`config.mk`:
```
export PLATFORM = asap7
export DESIGN_NAME = step_scheduler
export DESIGN_NICKNAME = d
export VERILOG_FILES = /design/src/rtl/step_scheduler_pkg.sv /design/src/rtl/step_scheduler_frame_tick_gen.sv /design/src/rtl/step_scheduler.sv
export SDC_FILE = /design/constraint.sdc
export NUM_CORES = 1
export LEC_CHECK = 0
export BUFFER_PORTS_ARGS = -buffer_cell BUFx2_ASAP7_75t_R
export CORE_ASPECT_RATIO = 0.7
export CORE_UTILIZATION = 40
export CORNER = WC
export CTS_BUF_LIST = BUFx16f_ASAP7_75t_R
export DETAILED_ROUTE_END_ITERATION = 6
export HOLD_SLACK_MARGIN = 5.0
export PLACE_DENSITY = 0.66
export REMOVE_ABC_BUFFERS = 1
export SLEW_MARGIN = 10
export SYNTH_ARGS = -nofsm -noshare
export SYNTH_HDL_FRONTEND = slang
export SYNTH_SLANG_ARGS = --single-unit
```
`constraint.sdc`:
```
# times in ps, capacitances in fF
create_clock -name i_clk -period 1137 [get_ports i_clk]
set_input_delay 0 -clock i_clk [delete_from_list [all_inputs] [get_ports i_clk]]
set_output_delay 0 -clock i_clk [all_outputs]
set_load 5 [all_outputs]
```
`src/rtl/step_scheduler_pkg.sv`:
```
// Shared encodings for the step scheduler: joystick directions, FSM states
// and the default first vertical-blank line.
package step_scheduler_pkg;

    localparam logic [1:0] DIR_UP      = 2'b00;
    localparam logic [1:0] DIR_RIGHT   = 2'b01;
    localparam logic [1:0] DIR_DOWN    = 2'b10;
    localparam logic [1:0] DIR_LEFT    = 2'b11;
    localparam logic [1:0] DIR_REVERSE = 2'b10;

    localparam int unsigned V_ACTIVE_DEF = 480;

    typedef enum logic [1:0] {
        ST_IDLE      = 2'd0,
        ST_REQ       = 2'd1,
        ST_WAIT_DONE = 2'd2,
        ST_RELEASE   = 2'd3
    } state_t;

    // Opposite directions differ only in the upper encoding bit.
    function automatic logic is_reversal(input logic [1:0] cand, input logic [1:0] cur);
        return cand == (cur ^ DIR_REVERSE);
    endfunction

endpackage

```
`src/rtl/step_scheduler_frame_tick_gen.sv`:
```
// Frame pacing: registered vblank, frame_tick on vblank entry, frame counter
// with a period that is re-sampled at each wrap, and the step_due strobe.
module frame_tick_gen
    import step_scheduler_pkg::*;
#(
    parameter int unsigned V_ACTIVE     = V_ACTIVE_DEF,
    parameter logic [7:0]  RESET_PERIOD = 8'd8
) (
    input  logic       i_clk,
    input  logic       i_reset,
    input  logic [9:0] i_frame_y,
    input  logic [7:0] i_period,
    output logic       o_vblank_fall,
    output logic       o_step_due
);

    logic       r_vblank;
    logic       r_vblank_d;
    logic [7:0] r_frame_cnt;
    logic [7:0] r_period;
    logic       w_frame_tick;
    logic       w_last;

    assign w_frame_tick  = r_vblank & ~r_vblank_d;
    assign o_vblank_fall = ~r_vblank & r_vblank_d;
    assign w_last        = (r_frame_cnt == (r_period - 8'd1));
    assign o_step_due    = w_frame_tick & w_last;

    // The period only changes at a wrap so a running count never overshoots it.
    always_ff @(posedge i_clk) begin
        if (i_reset) begin
            r_vblank    <= 1'b0;
            r_vblank_d  <= 1'b0;
            r_frame_cnt <= 8'd0;
            r_period    <= RESET_PERIOD;
        end else begin
            r_vblank   <= (i_frame_y >= 10'(V_ACTIVE));
            r_vblank_d <= r_vblank;
            if (w_frame_tick) begin
                if (w_last) begin
                    r_frame_cnt <= 8'd0;
                    r_period    <= i_period;
                end else begin
                    r_frame_cnt <= r_frame_cnt + 8'd1;
                end
            end
        end
    end

endmodule

```
`src/rtl/step_scheduler.sv`:
```
// Issues game-logic steps at vblank start, arbitrates entity memory and
// latches the filtered joystick direction. Optional speed-up: SNAKE_SPEEDUP_EN.
module step_scheduler
    import step_scheduler_pkg::*;
#(
    parameter int unsigned FRAMES_PER_STEP = 8,
    parameter int unsigned MIN_FRAMES      = 2,
    parameter int unsigned V_ACTIVE        = V_ACTIVE_DEF,
    parameter int unsigned TIMEOUT_CYC     = 4096
) (
    input  logic       i_clk,
    input  logic       i_reset,
    input  logic [9:0] i_frame_y,
    input  logic [1:0] i_dir_in,
    input  logic       i_pause,
    input  logic       i_game_over,
    input  logic       i_speed_up,
    input  logic       i_step_done,
    output logic       o_step_req,
    output logic [1:0] o_step_dir,
    output logic       o_mem_sel,
    output logic       o_render_stall,
    output logic       o_step_abort,
    output logic       o_overrun,
    output state_t     o_state
);

    localparam int unsigned TMO_W       = $clog2(TIMEOUT_CYC + 1);
    localparam logic [TMO_W-1:0] TMO_LAST = TMO_W'(TIMEOUT_CYC - 1);
    localparam logic [7:0] PERIOD_INIT  = 8'(FRAMES_PER_STEP);
    localparam logic [7:0] PERIOD_MIN   = 8'(MIN_FRAMES);

    state_t             r_state;
    state_t             w_state_nxt;
    logic               r_mem_sel;
    logic               w_mem_sel_nxt;
    logic [TMO_W-1:0]   r_tmo;
    logic [1:0]         r_step_dir;
    logic [1:0]         r_pending_dir;
    logic               r_overrun;
    logic [7:0]         w_period;
    logic               w_step_due;
    logic               w_vblank_fall;
    logic               w_launch;
    logic               w_tmo_hit;

`ifdef SNAKE_SPEEDUP_EN
    logic [7:0] r_speed;

    always_ff @(posedge i_clk) begin
        if (i_reset) begin
            r_speed <= PERIOD_INIT;
        end else if (i_speed_up && (r_speed > PERIOD_MIN)) begin
            r_speed <= r_speed - 8'd1;
        end
    end

    assign w_period = r_speed;
`else
    logic w_unused_speed;

    assign w_unused_speed = i_speed_up ^ PERIOD_MIN[0];
    assign w_period       = PERIOD_INIT;
`endif

    frame_tick_gen #(
        .V_ACTIVE    (V_ACTIVE),
        .RESET_PERIOD(PERIOD_INIT)
    ) u_frame_tick_gen (
        .i_clk        (i_clk),
        .i_reset      (i_reset),
        .i_frame_y    (i_frame_y),
        .i_period     (w_period),
        .o_vblank_fall(w_vblank_fall),
        .o_step_due   (w_step_due)
    );

    assign w_launch  = w_step_due & ~i_pause & ~i_game_over;
    assign w_tmo_hit = (r_tmo == TMO_LAST);

    always_ff @(posedge i_clk) begin
        if (i_reset) begin
            r_state   <= ST_IDLE;
            r_mem_sel <= 1'b0;
        end else begin
            r_state   <= w_state_nxt;
            r_mem_sel <= w_mem_sel_nxt;
        end
    end

    always_comb begin
        w_state_nxt = r_state;
        case (r_state)
            ST_IDLE:      if (w_launch) w_state_nxt = ST_REQ;
            ST_REQ:       w_state_nxt = ST_WAIT_DONE;
            ST_WAIT_DONE: begin
                if (i_step_done)    w_state_nxt = ST_RELEASE;
                else if (w_tmo_hit) w_state_nxt = ST_IDLE;
            end
            ST_RELEASE:   w_state_nxt = ST_IDLE;
            default:      w_state_nxt = ST_IDLE;
        endcase
    end

    // mem_sel is registered: it follows the owner the FSM hands over at each edge,
    // so the engine keeps the memory through the RELEASE cycle's edge.
    always_comb begin
        o_step_req    = 1'b0;
        o_step_abort  = 1'b0;
        w_mem_sel_nxt = 1'b0;
        case (r_state)
            ST_IDLE:      w_mem_sel_nxt = w_launch;
            ST_REQ: begin
                o_step_req    = 1'b1;
                w_mem_sel_nxt = 1'b1;
            end
            ST_WAIT_DONE: begin
                o_step_abort  = w_tmo_hit & ~i_step_done;
                w_mem_sel_nxt = i_step_done | ~w_tmo_hit;
            end
            default:      w_mem_sel_nxt = 1'b0;
        endcase
    end

    always_ff @(posedge i_clk) begin
        if (i_reset) begin
            r_tmo         <= '0;
            r_step_dir    <= DIR_RIGHT;
            r_pending_dir <= DIR_RIGHT;
            r_overrun     <= 1'b0;
        end else begin
            if (!is_reversal(i_dir_in, r_step_dir)) begin
                r_pending_dir <= i_dir_in;
            end
            if ((r_state == ST_IDLE) && w_launch) begin
                r_step_dir <= r_pending_dir;
            end
            if (r_state == ST_REQ) begin
                r_tmo <= '0;
            end else if (r_state == ST_WAIT_DONE) begin
                r_tmo <= r_tmo + 1'b1;
            end
            if (o_step_abort || (w_step_due && (r_state != ST_IDLE)) ||
                ((r_state == ST_WAIT_DONE) && w_vblank_fall)) begin
                r_overrun <= 1'b1;
            end
        end
    end

    assign o_mem_sel      = r_mem_sel;
    assign o_render_stall = r_mem_sel & (i_frame_y < 10'(V_ACTIVE));
    assign o_step_dir     = r_step_dir;
    assign o_overrun      = r_overrun;
    assign o_state        = r_state;

endmodule
```
; ---- Word level (Yosys, flattened, before mapping)
; Index checks and enable logic that the tools add are counted.
[totals]
input_bits = 18
word_cells = 53
reg_bits = 31
output_inout_bits = 9
[classes]
n_addsub = 2
muxes = 8
bitwise = 15
reduce_logical = 9
n_eq_ne = 8
n_lt_le_gt_ge = 2
[op_table]
columns = op, count
row1 = "adder 13 x 1 -> 13 bit, second input constant", 1
row2 = "== test 13 x 12 -> 1 bit, second input constant", 1
row3 = "greater-or-equal comparator 10 x 9 -> 1 bit, second input constant", 1
row4 = "less-than comparator 10 x 9 -> 1 bit, second input constant", 1
row5 = "adder 8 x 1 -> 8 bit, second input constant", 1
row6 = "== test 8 x 3 -> 1 bit, second input constant", 1
row7 = 2-to-1 mux 8 bit, 1
row8 = case mux 2 bit (4 select lines), 1
row9 = AND 1 bit, 7
row10 = inverter 1 bit, 7
row11 = 2-to-1 mux 2 bit, 3
row12 = "== test 2 bit, second input constant", 2
row13 = logical AND 1 bit, 3
row14 = "inequality test 3 bit, second input constant", 1
row15 = case mux 1 bit (3 select lines), 1
row16 = "== test 2 x 1 -> 1 bit, second input constant", 1
row17 = == test 2 bit, 1
row18 = logical NOT 2 bit, 1
row19 = logical OR 1 bit, 2
row20 = 2-to-1 mux 1 bit, 2
row21 = "inequality test 2 bit, second input constant", 1
row22 = AND reduction 2 bit, 1
row23 = nonzero test 2 bit, 1
row24 = OR reduction 2 bit, 1
row25 = OR 1 bit, 1

; ---- Longest topological paths before layout
; Gate-level depths: netlist of run 1.
[depth]
ltp_word = 7
depth_mapped = 6
depth_no_buf = 4

; ---- Hierarchy
; A second synthesis of run 1 with hierarchy kept.
[hier_totals]
cells_unflattened = 242
hier_area_um2 = 32.018
[modules_own_cells]
columns = mod, cells_each, seq_area_each_um2, instances, area_each_um2
row1 = step_scheduler, 130, 6.124, 1, 16.446
row2 = frame_tick_gen, 112, 5.249, 1, 15.571

; ---- Worst setup path before layout of run 1
; Ideal clock, no wire load.
[synth_path]
kind = register to register
start = register u_frame_tick_gen.r_frame_cnt[2]
end = register r_step_dir[1], in the netlist o_step_dir[1]
stages_incl_launch_ff = 6
setup_ps = 7.9
required_ps = 1129.1
t_arrival_ps = 371.5
slack_ps = 757.6
path_buffers = 1
period_less_slack_ps = 379.4
path_cell_list = DFFHQNx1 OR2x2 OR4x1 OR5x1 OA211x2 BUFx6f
[synth_between]
elab_chain_cells = 5
[synth_rtl]
columns = element, line_no
row1 = "start, declared", step_scheduler_frame_tick_gen.sv:19  ; logic [7:0] r_frame_cnt;
row2 = "start signal, assigned", step_scheduler_frame_tick_gen.sv:44  ; r_frame_cnt <= r_frame_cnt + 8'd1;
row3 = == test 8 x 3 -> 1 bit, step_scheduler_frame_tick_gen.sv:26  ; assign w_last = (r_frame_cnt == (r_period - 8'd1));
row4 = AND 1 bit, step_scheduler_frame_tick_gen.sv:27  ; assign o_step_due = w_frame_tick & w_last;
row5 = AND 1 bit (2 in a row), step_scheduler.sv:78  ; assign w_launch = w_step_due & ~i_pause & ~i_game_over;
row6 = logical AND 1 bit, step_scheduler.sv:135  ; if ((r_state == ST_IDLE) && w_launch) begin
row7 = "end signal, assigned", step_scheduler.sv:136  ; r_step_dir <= r_pending_dir;
row8 = "end, declared", step_scheduler.sv:38  ; logic [1:0] r_step_dir;
; No other way between the ends.
; A chain may end at the register's enable or synchronous reset.

; ---- Final worst setup path of run 1
[layout_path]
start = register r_tmo[8]
end = output o_step_abort
[layout_between]
elab_chain_cells = 3
[layout_rtl]
columns = element, line_no
row1 = "start, declared", step_scheduler.sv:37  ; logic [TMO_W-1:0] r_tmo;
row2 = "start signal, assigned", step_scheduler.sv:141  ; r_tmo <= r_tmo + 1'b1;
row3 = == test 13 x 12 -> 1 bit, step_scheduler.sv:79  ; assign w_tmo_hit = (r_tmo == TMO_LAST);
row4 = AND 1 bit, step_scheduler.sv:118  ; o_step_abort = w_tmo_hit & ~i_step_done;
row5 = 2-to-1 mux 1 bit, step_scheduler.sv:111  ; case (r_state)
row6 = "end, declared", step_scheduler.sv:23  ; output logic o_step_abort,
; No other way between the ends.

==> results.yml, run 1 <==
synth:
  synth_warnings: 1
  synth-seq-area-share: 0.3885
  syn_area_um2: 23.27
  synth_cell_types: 26
  syn_inst: 178
  avgSynthCellArea_um2: 0.1307
  ys_ff_latch: 31
worst_setup_path:
  crit_fanout: 5
  cp.arrival_ps: 421
  path_class: "register to output port"
  timing.rr.start: "o_state[1]"
  cp.required_ps: 1137
  reg2reg_to: "o_overrun"
  crit_path_start: "r_tmo[8]"
  cp-end-kind: "output port"
  cp-start-kind: "register"
  ff2ff_setup_slack_ps: 731
  ff2ff_path_depth: 5
sta:
  clock.fmax_mhz: 2374
  hold_viol_final: 0
  hold_slack_ps: 10.76
  grt_setup_unrepaired: "false"
  fin_crit_sh: 0.3704
  min_period_ps: 421.2
  slew_viol_final: 0
  finalSetupTns_ps: 0
  slew_headroom: 0.4396
  worst_slew_pin_slew_ps: 179.3
  finClkSkew_ps: 3.151
  setup_viol: 0
place:
  gp_congestion: 0.5068
  place_area_um2: 25.40
  dpl.cell_count: 236
  hpwl_um: 280.9
  port_buffers: 20
cts:
  numCtsBuffers: 5
  cts_hold_buf: 4
  cts-root-buf: "BUFx16f"
  clkTransAtPathRegs_ps: 14
  post-cts-setup-buffers: 0
  clock_sinks: 31
  clkLatencyLatePin_ps: 54
  cts-resized-gates: 0
  clk_path_buf_depth: 2
  cts_tree: "built"
  cts_max_level: 2
die:
  dieWidth_um: 11.12
  fp-row-count: 23
  start_util: 0.4131
  core_area_um2: 56.34
  io_pins: 27
  die_area_um2: 93.16
  die_h_um: 8.381
run:
  drv_cap: 0
final_layout:
  register_area_um2: 9.040
  multi_input_area_um2: 12.47
  area_growth_pct: 17.98
  final_util: 0.4873
  fillCellCount: 290
  diodes: 0
  fin_area_um2: 27.45
  finalNonFillerCells: 248
  drive_gt1_frac: 0.3267
  nets: 219
route:
  vias: 1599
  wire_per_inst_um: 1.532
  m2Wirelength_um: 179
  firstDrtPassIters: 4
  route.m4.wl_um: 37
  wirelength_um: 380
  vias_per_cell: 6.448
  dr.first_iter.drc_count: 52
  wl_m3_um: 148
  drc: 0
  ant_nets: 0
min_path:
  holdPathEnd: "u_frame_tick_gen.r_vblank"
  hold_class: "input port to register"
  min_from: "i_frame_y[8]"
  hold_depth: 3
global_routing:
  grt_pass1_vias: 1416
  overflow: 0
  grtUsageTotal: 0.05208
  grt_pass1_wl_um: 617
  grt_max_degree: 16
pwr:
  power.density_mw_per_mm2: 2341
  peakVddDrop_mv: 1.308
  power_leakage_nw: 350.3
run_status:
  status: "finished clean"
placed cells by master (no fill, tap or decap), types with 5 or more instances in the layout:
cell and instances:
DFFHQNx1 31, INVx1 26, BUFx2 24, AND3x1 14, OR4x1 10, OR3x1 10, NOR2x1 8, OR5x1 8
AND2x2 7, NAND2x1 7, XNOR2x2 6, OA21x2 6, OA211x2 5, OAI21x1 5, AO21x1 5, BUFx16f 5
routing by layer:
metal / part of all wire / track usage / vias up
M4: 0.097 / 0.02370 / 17
M7: 0 / 0 / -
M1: - / - / 675
M6: 0 / 0 / 0
M2: 0.47 / 0.1336 / 831
M5: 0.037 / 0.02344 / 0
M3: 0.39 / 0.07794 / 76
sequential cells by signal (all words and copies together), names as in the netlist:
register / cells
u_frame_tick_gen.r_vblank_d: 1
o_overrun: 1
r_tmo: 13
o_step_dir: 2
o_mem_sel: 1
u_frame_tick_gen.r_frame_cnt: 8
o_state: 2
u_frame_tick_gen.r_vblank: 1
r_pending_dir: 2
logic make-up after synthesis:
logic type,share of synthesized area
AND/OR/NAND/NOR,0.3120
flip-flops,0.3885
XOR/XNOR,0.05514
AO/OA/AOI/OAI,0.1685
buffers and inverters,0.07581
layout make-up:
type | instances | share of cell area
clock buffer | 5 | 0.05842
clock inverter | 3 | 0.005842
inverter | 25 | 0.03983
multi-input combinational | 114 | 0.4541
sequential | 31 | 0.3293
tap | 46 | 0.04886
timing repair buffer | 24 | 0.06373
worst max-delay path by stage:
stage,endpoint,slack (ps)
floorplan,r_tmo[11],731
global placement,o_mem_sel,729
detailed placement,o_mem_sel,730
CTS,o_step_abort,716
global route,o_step_abort,705
finish,o_step_abort,716
power by group:
group	internal [W]	leakage (nW)	switching, W
logic	0.00000126	233	0.00000132
clock network	0.0000241	37.1	0.0000109
registers	0.0000260	80.3	0.000000342
total	0.0000514	350	0.0000125
critical path: stages (launching register included):
cell,delay (ps)
DFFHQNx1,96
OR4x1,81
OR4x1,70
OR4x1,61
INVx1,16
BUFx2,41
cells in the mapped netlist:
| cell type | n | area share |
|---|---|---|
| AND3x1 | 14 | 0.053 |
| OA211x2 | 5 | 0.025 |
| AND4x1 | 3 | 0.013 |
| INVx1 | 25 | 0.047 |
| AO21x1 | 5 | 0.019 |
| XOR2x2 | 2 | 0.014 |
| OR4x1 | 10 | 0.044 |
| NOR3x1 | 1 | 0.0069 |
| OA31x2 | 1 | 0.0094 |
| BUFx3 | 1 | 0.0038 |
| OAI21x1 | 5 | 0.025 |
| OR5x1 | 8 | 0.040 |
| NOR2x1 | 8 | 0.030 |
| OR3x1 | 10 | 0.038 |
| AOI21x1 | 3 | 0.015 |
| NAND2x1 | 7 | 0.026 |
| AND5x1 | 4 | 0.020 |
| AND2x2 | 7 | 0.026 |
| BUFx6f | 1 | 0.0063 |
| DFFHQNx1 | 31 | 0.39 |
| OR2x2 | 4 | 0.015 |
| OA21x2 | 6 | 0.026 |
| AOI221x1 | 1 | 0.0088 |
| XNOR2x2 | 6 | 0.041 |
| AO31x2 | 4 | 0.040 |
| BUFx2 | 6 | 0.019 |
stage by stage:
step / total power, W / setup slack, ps
finish: 0.00006427 / 715.8
floorplan: 0.00002865 / 730.8
CTS: 0.00006471 / 716.1
global route: 0.00006566 / 705.1
detailed placement: 0.00002967 / 729.7
global placement: 0.00002967 / 729.5
Note: power is estimated with default switching activity, not from simulation.
==> inputs of run 2 (changes only) <==
==> constraint.sdc (replaced) <==
# times in ps, capacitances in fF
create_clock -name i_clk -period 430 [get_ports i_clk]
set_input_delay 0 -clock i_clk [delete_from_list [all_inputs] [get_ports i_clk]]
set_output_delay 0 -clock i_clk [all_outputs]
set_load 5 [all_outputs]
==> run 2 against run 1 <==
  * Critical endpoint unchanged
  * Die area unchanged
  * Clock power grew to 2.6 times the previous value
  * Final cell count grew 1.2%
  * Via count increased by 4.3%
  * Sequential share of layout area is 0.31 points lower
  * Critical path type unchanged
  * Non-clock buffer count is 4 higher
==> results.yml, run 2 (synthesis results as in run 1) <==
global_routing:
  grt_pass1_wl_um: 632
  grt_pass1_vias: 1513
  grtUsageTotal: 0.05327
  overflow: 0
  grt_max_degree: 13
min_path:
  hold_class: "input port to register"
  min_from: "i_frame_y[8]"
sta:
  finClkSkew_ps: 2.999
  setup_viol: 0
  worst_slew_pin_slew_ps: 128.5
  min_period_ps: 417.1
  grt_setup_unrepaired: "false"
  fin_crit_sh: 0.9700
  slew_viol_final: 0
  slew_headroom: 0.5983
  hold_viol_final: 0
  finalSetupTns_ps: 0
  clock.fmax_mhz: 2397
  fin_ws_ps: 12.90
final_layout:
  largest_reg_flops: 13
  layout_common_cells: "31 x DFFHQNx1, 27 x BUFx2, 25 x INVx1, 14 x AND3x1"
  area_growth_pct: 19.11
  nets: 223
  layout_commonest_cell: "DFFHQNx1"
  largestRegisters: "r_tmo: 13 flops, u_frame_tick_gen.r_frame_cnt: 8 flops"
  fillCellCount: 285
  diodes: 0
  drive_gt1_frac: 0.3415
  largest-register: "r_tmo"
route:
  dr.first_iter.drc_count: 51
  ant_nets: 0
  wire_per_inst_um: 1.566
  wirelength_um: 393
  firstDrtPassIters: 3
  drc: 0
  vias: 1667
  vias_per_cell: 6.641
die:
  die_h_um: 8.381
  dieWidth_um: 11.12
  io_pins: 27
  die_area_um2: 93.16
  fp-row-count: 23
  start_util: 0.4131
  core_area_um2: 56.34
worst_setup_path:
  path_delay_family: "simple AND/OR/NAND/NOR gates"
  cpMaxStageDelayCell: "DFFHQNx1"
  cpPeakStageDelay_ps: 96
  crit_fanout: 5
  path_class: "register to output port"
  cp.required_ps: 430
  crit_path_cell_trace: "OR4x1, OR4x1, OR4x1, INVx1, BUFx2"
  cp-end-kind: "output port"
  timing.rr.start: "o_state[0]"
  cp.arrival_ps: 417
  path_common_cell: "OR4x1"
  cp-start-kind: "register"
  crit_path_start: "r_tmo[8]"
  path_buf_inv: 2
pwr:
  power.density_mw_per_mm2: 6078
  power_leakage_nw: 357.5
  peakVddDrop_mv: 2.900
cts:
  clkLatencyLatePin_ps: 55
  cts_max_level: 2
  clkTransAtPathRegs_ps: 14
  clk_path_buf_depth: 2
  cts_tree: "built"
  cts-root-buf: "BUFx16f"
  numCtsBuffers: 5
  clock_sinks: 31
place:
  port_buffers: 20
  gp_congestion: 0.5050
  hpwl_um: 289.2
  place_ws_ps: 64.61
run_status:
  status: "finished clean"
run:
  drv_cap: 0
## run 2: metrics by stage
step / utilization / total power [W] / area (µm²) / instances / hold slack (ps)
floorplan: - / 0.00007530 / 22.60 / 170 / -8.678
global placement: 0.4537 / 0.00007798 / 25.56 / 238 / 45.53
detailed placement: 0.4537 / 0.00007795 / 25.56 / 238 / 44.93
CTS: 0.4894 / 0.0001694 / 27.57 / 249 / 10.02
global route: 0.4920 / 0.0001721 / 27.72 / 251 / 11.30
finish: 0.4920 / 0.0001685 / 27.72 / 251 / 10.38
## run 2: final timing paths
path | to | slack [ps] | depth (start not counted)
setup / recovery | o_step_abort | 13 | 5
hold / removal | u_frame_tick_gen.r_vblank | 10 | 3
setup reg to reg | o_overrun | 46 | 6
hold reg to reg | r_tmo[7] | 86 | 1
## run 2: what timing repair did
item | in CTS | in global routing
resized for setup | 0 | 0
setup buffers | 0 | 2
endpoints found under the hold margin | 8 | 0
hold buffers | 4 | 0
endpoints found under the setup margin | 0 | 1
## run 2: layer usage
metal  routed length (µm)  share of wire  vias to the layer above  GRT usage
M5                     12          0.031                        0    0.02063
M6                      0              0                        0          0
M3                    170           0.43                       66    0.09110
M7                      0              0                        -          0
M4                     27          0.069                       13    0.02068
M1                      -              -                      682          -
M2                    182           0.46                      906     0.1299
## run 2: final cells by class
cell class,count,area [µm²],area share
timing repair buffer,28,2.056,0.07417
multi-input combinational,114,12.47,0.4498
clock buffer,5,1.604,0.05786
tap,46,1.341,0.04840
clock inverter,2,0.1166,0.004208
inverter,25,1.094,0.03945
sequential,31,9.040,0.3261
## run 2: worst register-to-register path: stages (launching register included)
cell and delay, ps:
DFFHQNx1 97, INVx1 54, BUFx2 56, OR4x1 56
OA211x2 56, AOI21x1 19, BUFx2 31
## run 2: power breakdown
part	leakage, nW	total [W]	internal [W]	switching, W
clock network	36.8	0.0000916	0.0000634	0.0000282
logic	240	0.00000703	0.00000333	0.00000346
registers	80.3	0.0000698	0.0000688	0.000000908
==> inputs of run 3 (changes only) <==
--- a/config.mk
+++ b/config.mk
@@ -9,7 +9,7 @@
 export CORE_ASPECT_RATIO = 0.7
 export CORE_UTILIZATION = 40
 export CORNER = WC
-export CTS_BUF_LIST = BUFx16f_ASAP7_75t_R
+export CTS_BUF_LIST = BUFx8_ASAP7_75t_R
 export DETAILED_ROUTE_END_ITERATION = 6
 export HOLD_SLACK_MARGIN = 5.0
 export PLACE_DENSITY = 0.66
==> run 3 against run 2 <==
  * Final cell count increased by 2.8%
  * Hold slack improved by 3.0 ps
  * Final area decreased by 0.32%
  * Sequential power decreased by 0.9%
  * Critical path type unchanged
  * Critical endpoint unchanged
==> results.yml, run 3 (synthesis results as in run 1) <==
sta:
  hold_viol_final: 0
  slew_headroom: 0.5894
  min_period_ps: 414.2
  grt_setup_unrepaired: "false"
  hold_slack_ps: 13.39
  fin_crit_sh: 0.9633
  finClkSkew_ps: 2.798
  clock.fmax_mhz: 2414
  setup_viol: 0
  slew_viol_final: 0
  fin_ws_ps: 15.77
  worst_slew_pin_slew_ps: 131.4
  finalSetupTns_ps: 0
final_layout:
  drive_gt1_frac: 0.3632
  area_growth_pct: 18.73
  layout_commonest_cell: "BUFx2"
  final_util: 0.4904
  nets: 230
  layout_common_cells: "33 x BUFx2, 31 x DFFHQNx1, 25 x INVx1, 14 x AND3x1"
  largestRegisters: "r_tmo: 13 flops, u_frame_tick_gen.r_frame_cnt: 8 flops"
  largest-register: "r_tmo"
  largest_reg_flops: 13
  diodes: 0
  fillCellCount: 290
route:
  wire_per_inst_um: 1.539
  ant_nets: 0
  drc: 0
  firstDrtPassIters: 4
  vias_per_cell: 6.593
  dr.first_iter.drc_count: 53
  wirelength_um: 397
  vias: 1701
worst_setup_path:
  crit_fanout: 4
  cp.required_ps: 430
  crit_path_cell_trace: "OR4x1, OR4x1, OR4x1, INVx1, BUFx3"
  path_class: "register to output port"
  path_delay_family: "simple AND/OR/NAND/NOR gates"
  reg2reg_to: "o_overrun"
  cpMaxStageDelayCell: "DFFHQNx1"
  timing.rr.start: "o_state[0]"
  path_common_cell: "OR4x1"
  cpPeakStageDelay_ps: 92
  cp-start-kind: "register"
  cp-end-kind: "output port"
  path_buf_inv: 2
  ff2ff_setup_slack_ps: 50
  cp.arrival_ps: 414
  ff2ff_path_depth: 6
min_path:
  holdPathEnd: "o_overrun"
  hold_depth: 4
  min_from: "i_step_done"
  hold_class: "input port to register"
run:
  drv_cap: 0
cts:
  clock_sinks: 31
  cts_tree: "built"
  clk_path_buf_depth: 2
  clkTransAtPathRegs_ps: 20
  cts_max_level: 2
  clkLatencyLatePin_ps: 65
  cts-root-buf: "BUFx8"
  numCtsBuffers: 5
pwr:
  peakVddDrop_mv: 2.141
  power.density_mw_per_mm2: 4951
  power_leakage_nw: 350.6
global_routing:
  grtUsageTotal: 0.05489
  overflow: 0
  grt_pass1_wl_um: 645
  grt_pass1_vias: 1533
  grt_max_degree: 13
place:
  hpwl_um: 289.2
  place_ws_ps: 64.61
  port_buffers: 20
  gp_congestion: 0.5050
die:
  start_util: 0.4131
  io_pins: 27
  core_area_um2: 56.34
  die_area_um2: 93.16
  die_h_um: 8.381
  dieWidth_um: 11.12
  fp-row-count: 23
run_status:
  status: "finished clean"
run 3: metrics by stage:
step,total power (W),instance area (µm²),instances
3_5_place_dp,0.00007795,25.56,238
2_1_floorplan,0.00007530,22.60,170
6_report,0.0001368,27.63,258
5_1_grt,0.0001405,27.63,258
3_3_place_gp,0.00007798,25.56,238
4_1_cts,0.0001378,27.40,255
run 3: final cells by class:
cell class	instances	area (µm²)	share of cell area
clock buffer	6	1.050	0.03799
tap	46	1.341	0.04855
sequential	31	9.040	0.3272
timing repair buffer	35	2.581	0.09340
multi-input combinational	114	12.47	0.4512
inverter	25	1.094	0.03958
clock inverter	1	0.05832	0.002111
run 3: power breakdown:
part           switching [W]    total, W  internal (W)
sequential       0.000000935   0.0000692     0.0000682
combinational     0.00000369  0.00000772    0.00000378
clock              0.0000225   0.0000599     0.0000374
run 3: worst reg2reg max path, delay by kind of cell, from the launching register on:
family          cells  stage delay, ps
compound gates      2              75
buf+inv             3             136
simple gates        1              56
flops               1              98
run 3: metal layers:
metal	wire, µm	share of wire	global-route usage
M5	15	0.038	0.02485
M6	0	0	0
M2	183	0.46	0.1358
M7	0	0	0
M3	166	0.42	0.09214
M4	32	0.081	0.01810
run 3: worst max path at each step:
| stage | end | cells past startpoint | slack [ps] | startpoint |
|---|---|---|---|---|
| after detailed placement | o_step_dir[1] | 4 | 65 | u_frame_tick_gen.r_frame_cnt[2] |
| after CTS | o_step_abort | 5 | 2 | r_tmo[10] |
| after global placement | o_step_dir[1] | 4 | 66 | u_frame_tick_gen.r_frame_cnt[2] |
| after global routing | o_step_abort | 5 | 4 | r_tmo[9] |
| after floorplan | r_tmo[11] | 4 | 24 | o_state[0] |
| final | o_step_abort | 5 | 16 | r_tmo[9] |
run 3: timing repair:
action / CTS / global route
hold buffers: 9 / 0
pin swaps: 0 / 1
gates resized for setup: 0 / 1
endpoints found under the setup margin: 1 / 1
hold endpoints to repair: 9 / 0
setup buffers: 1 / 3
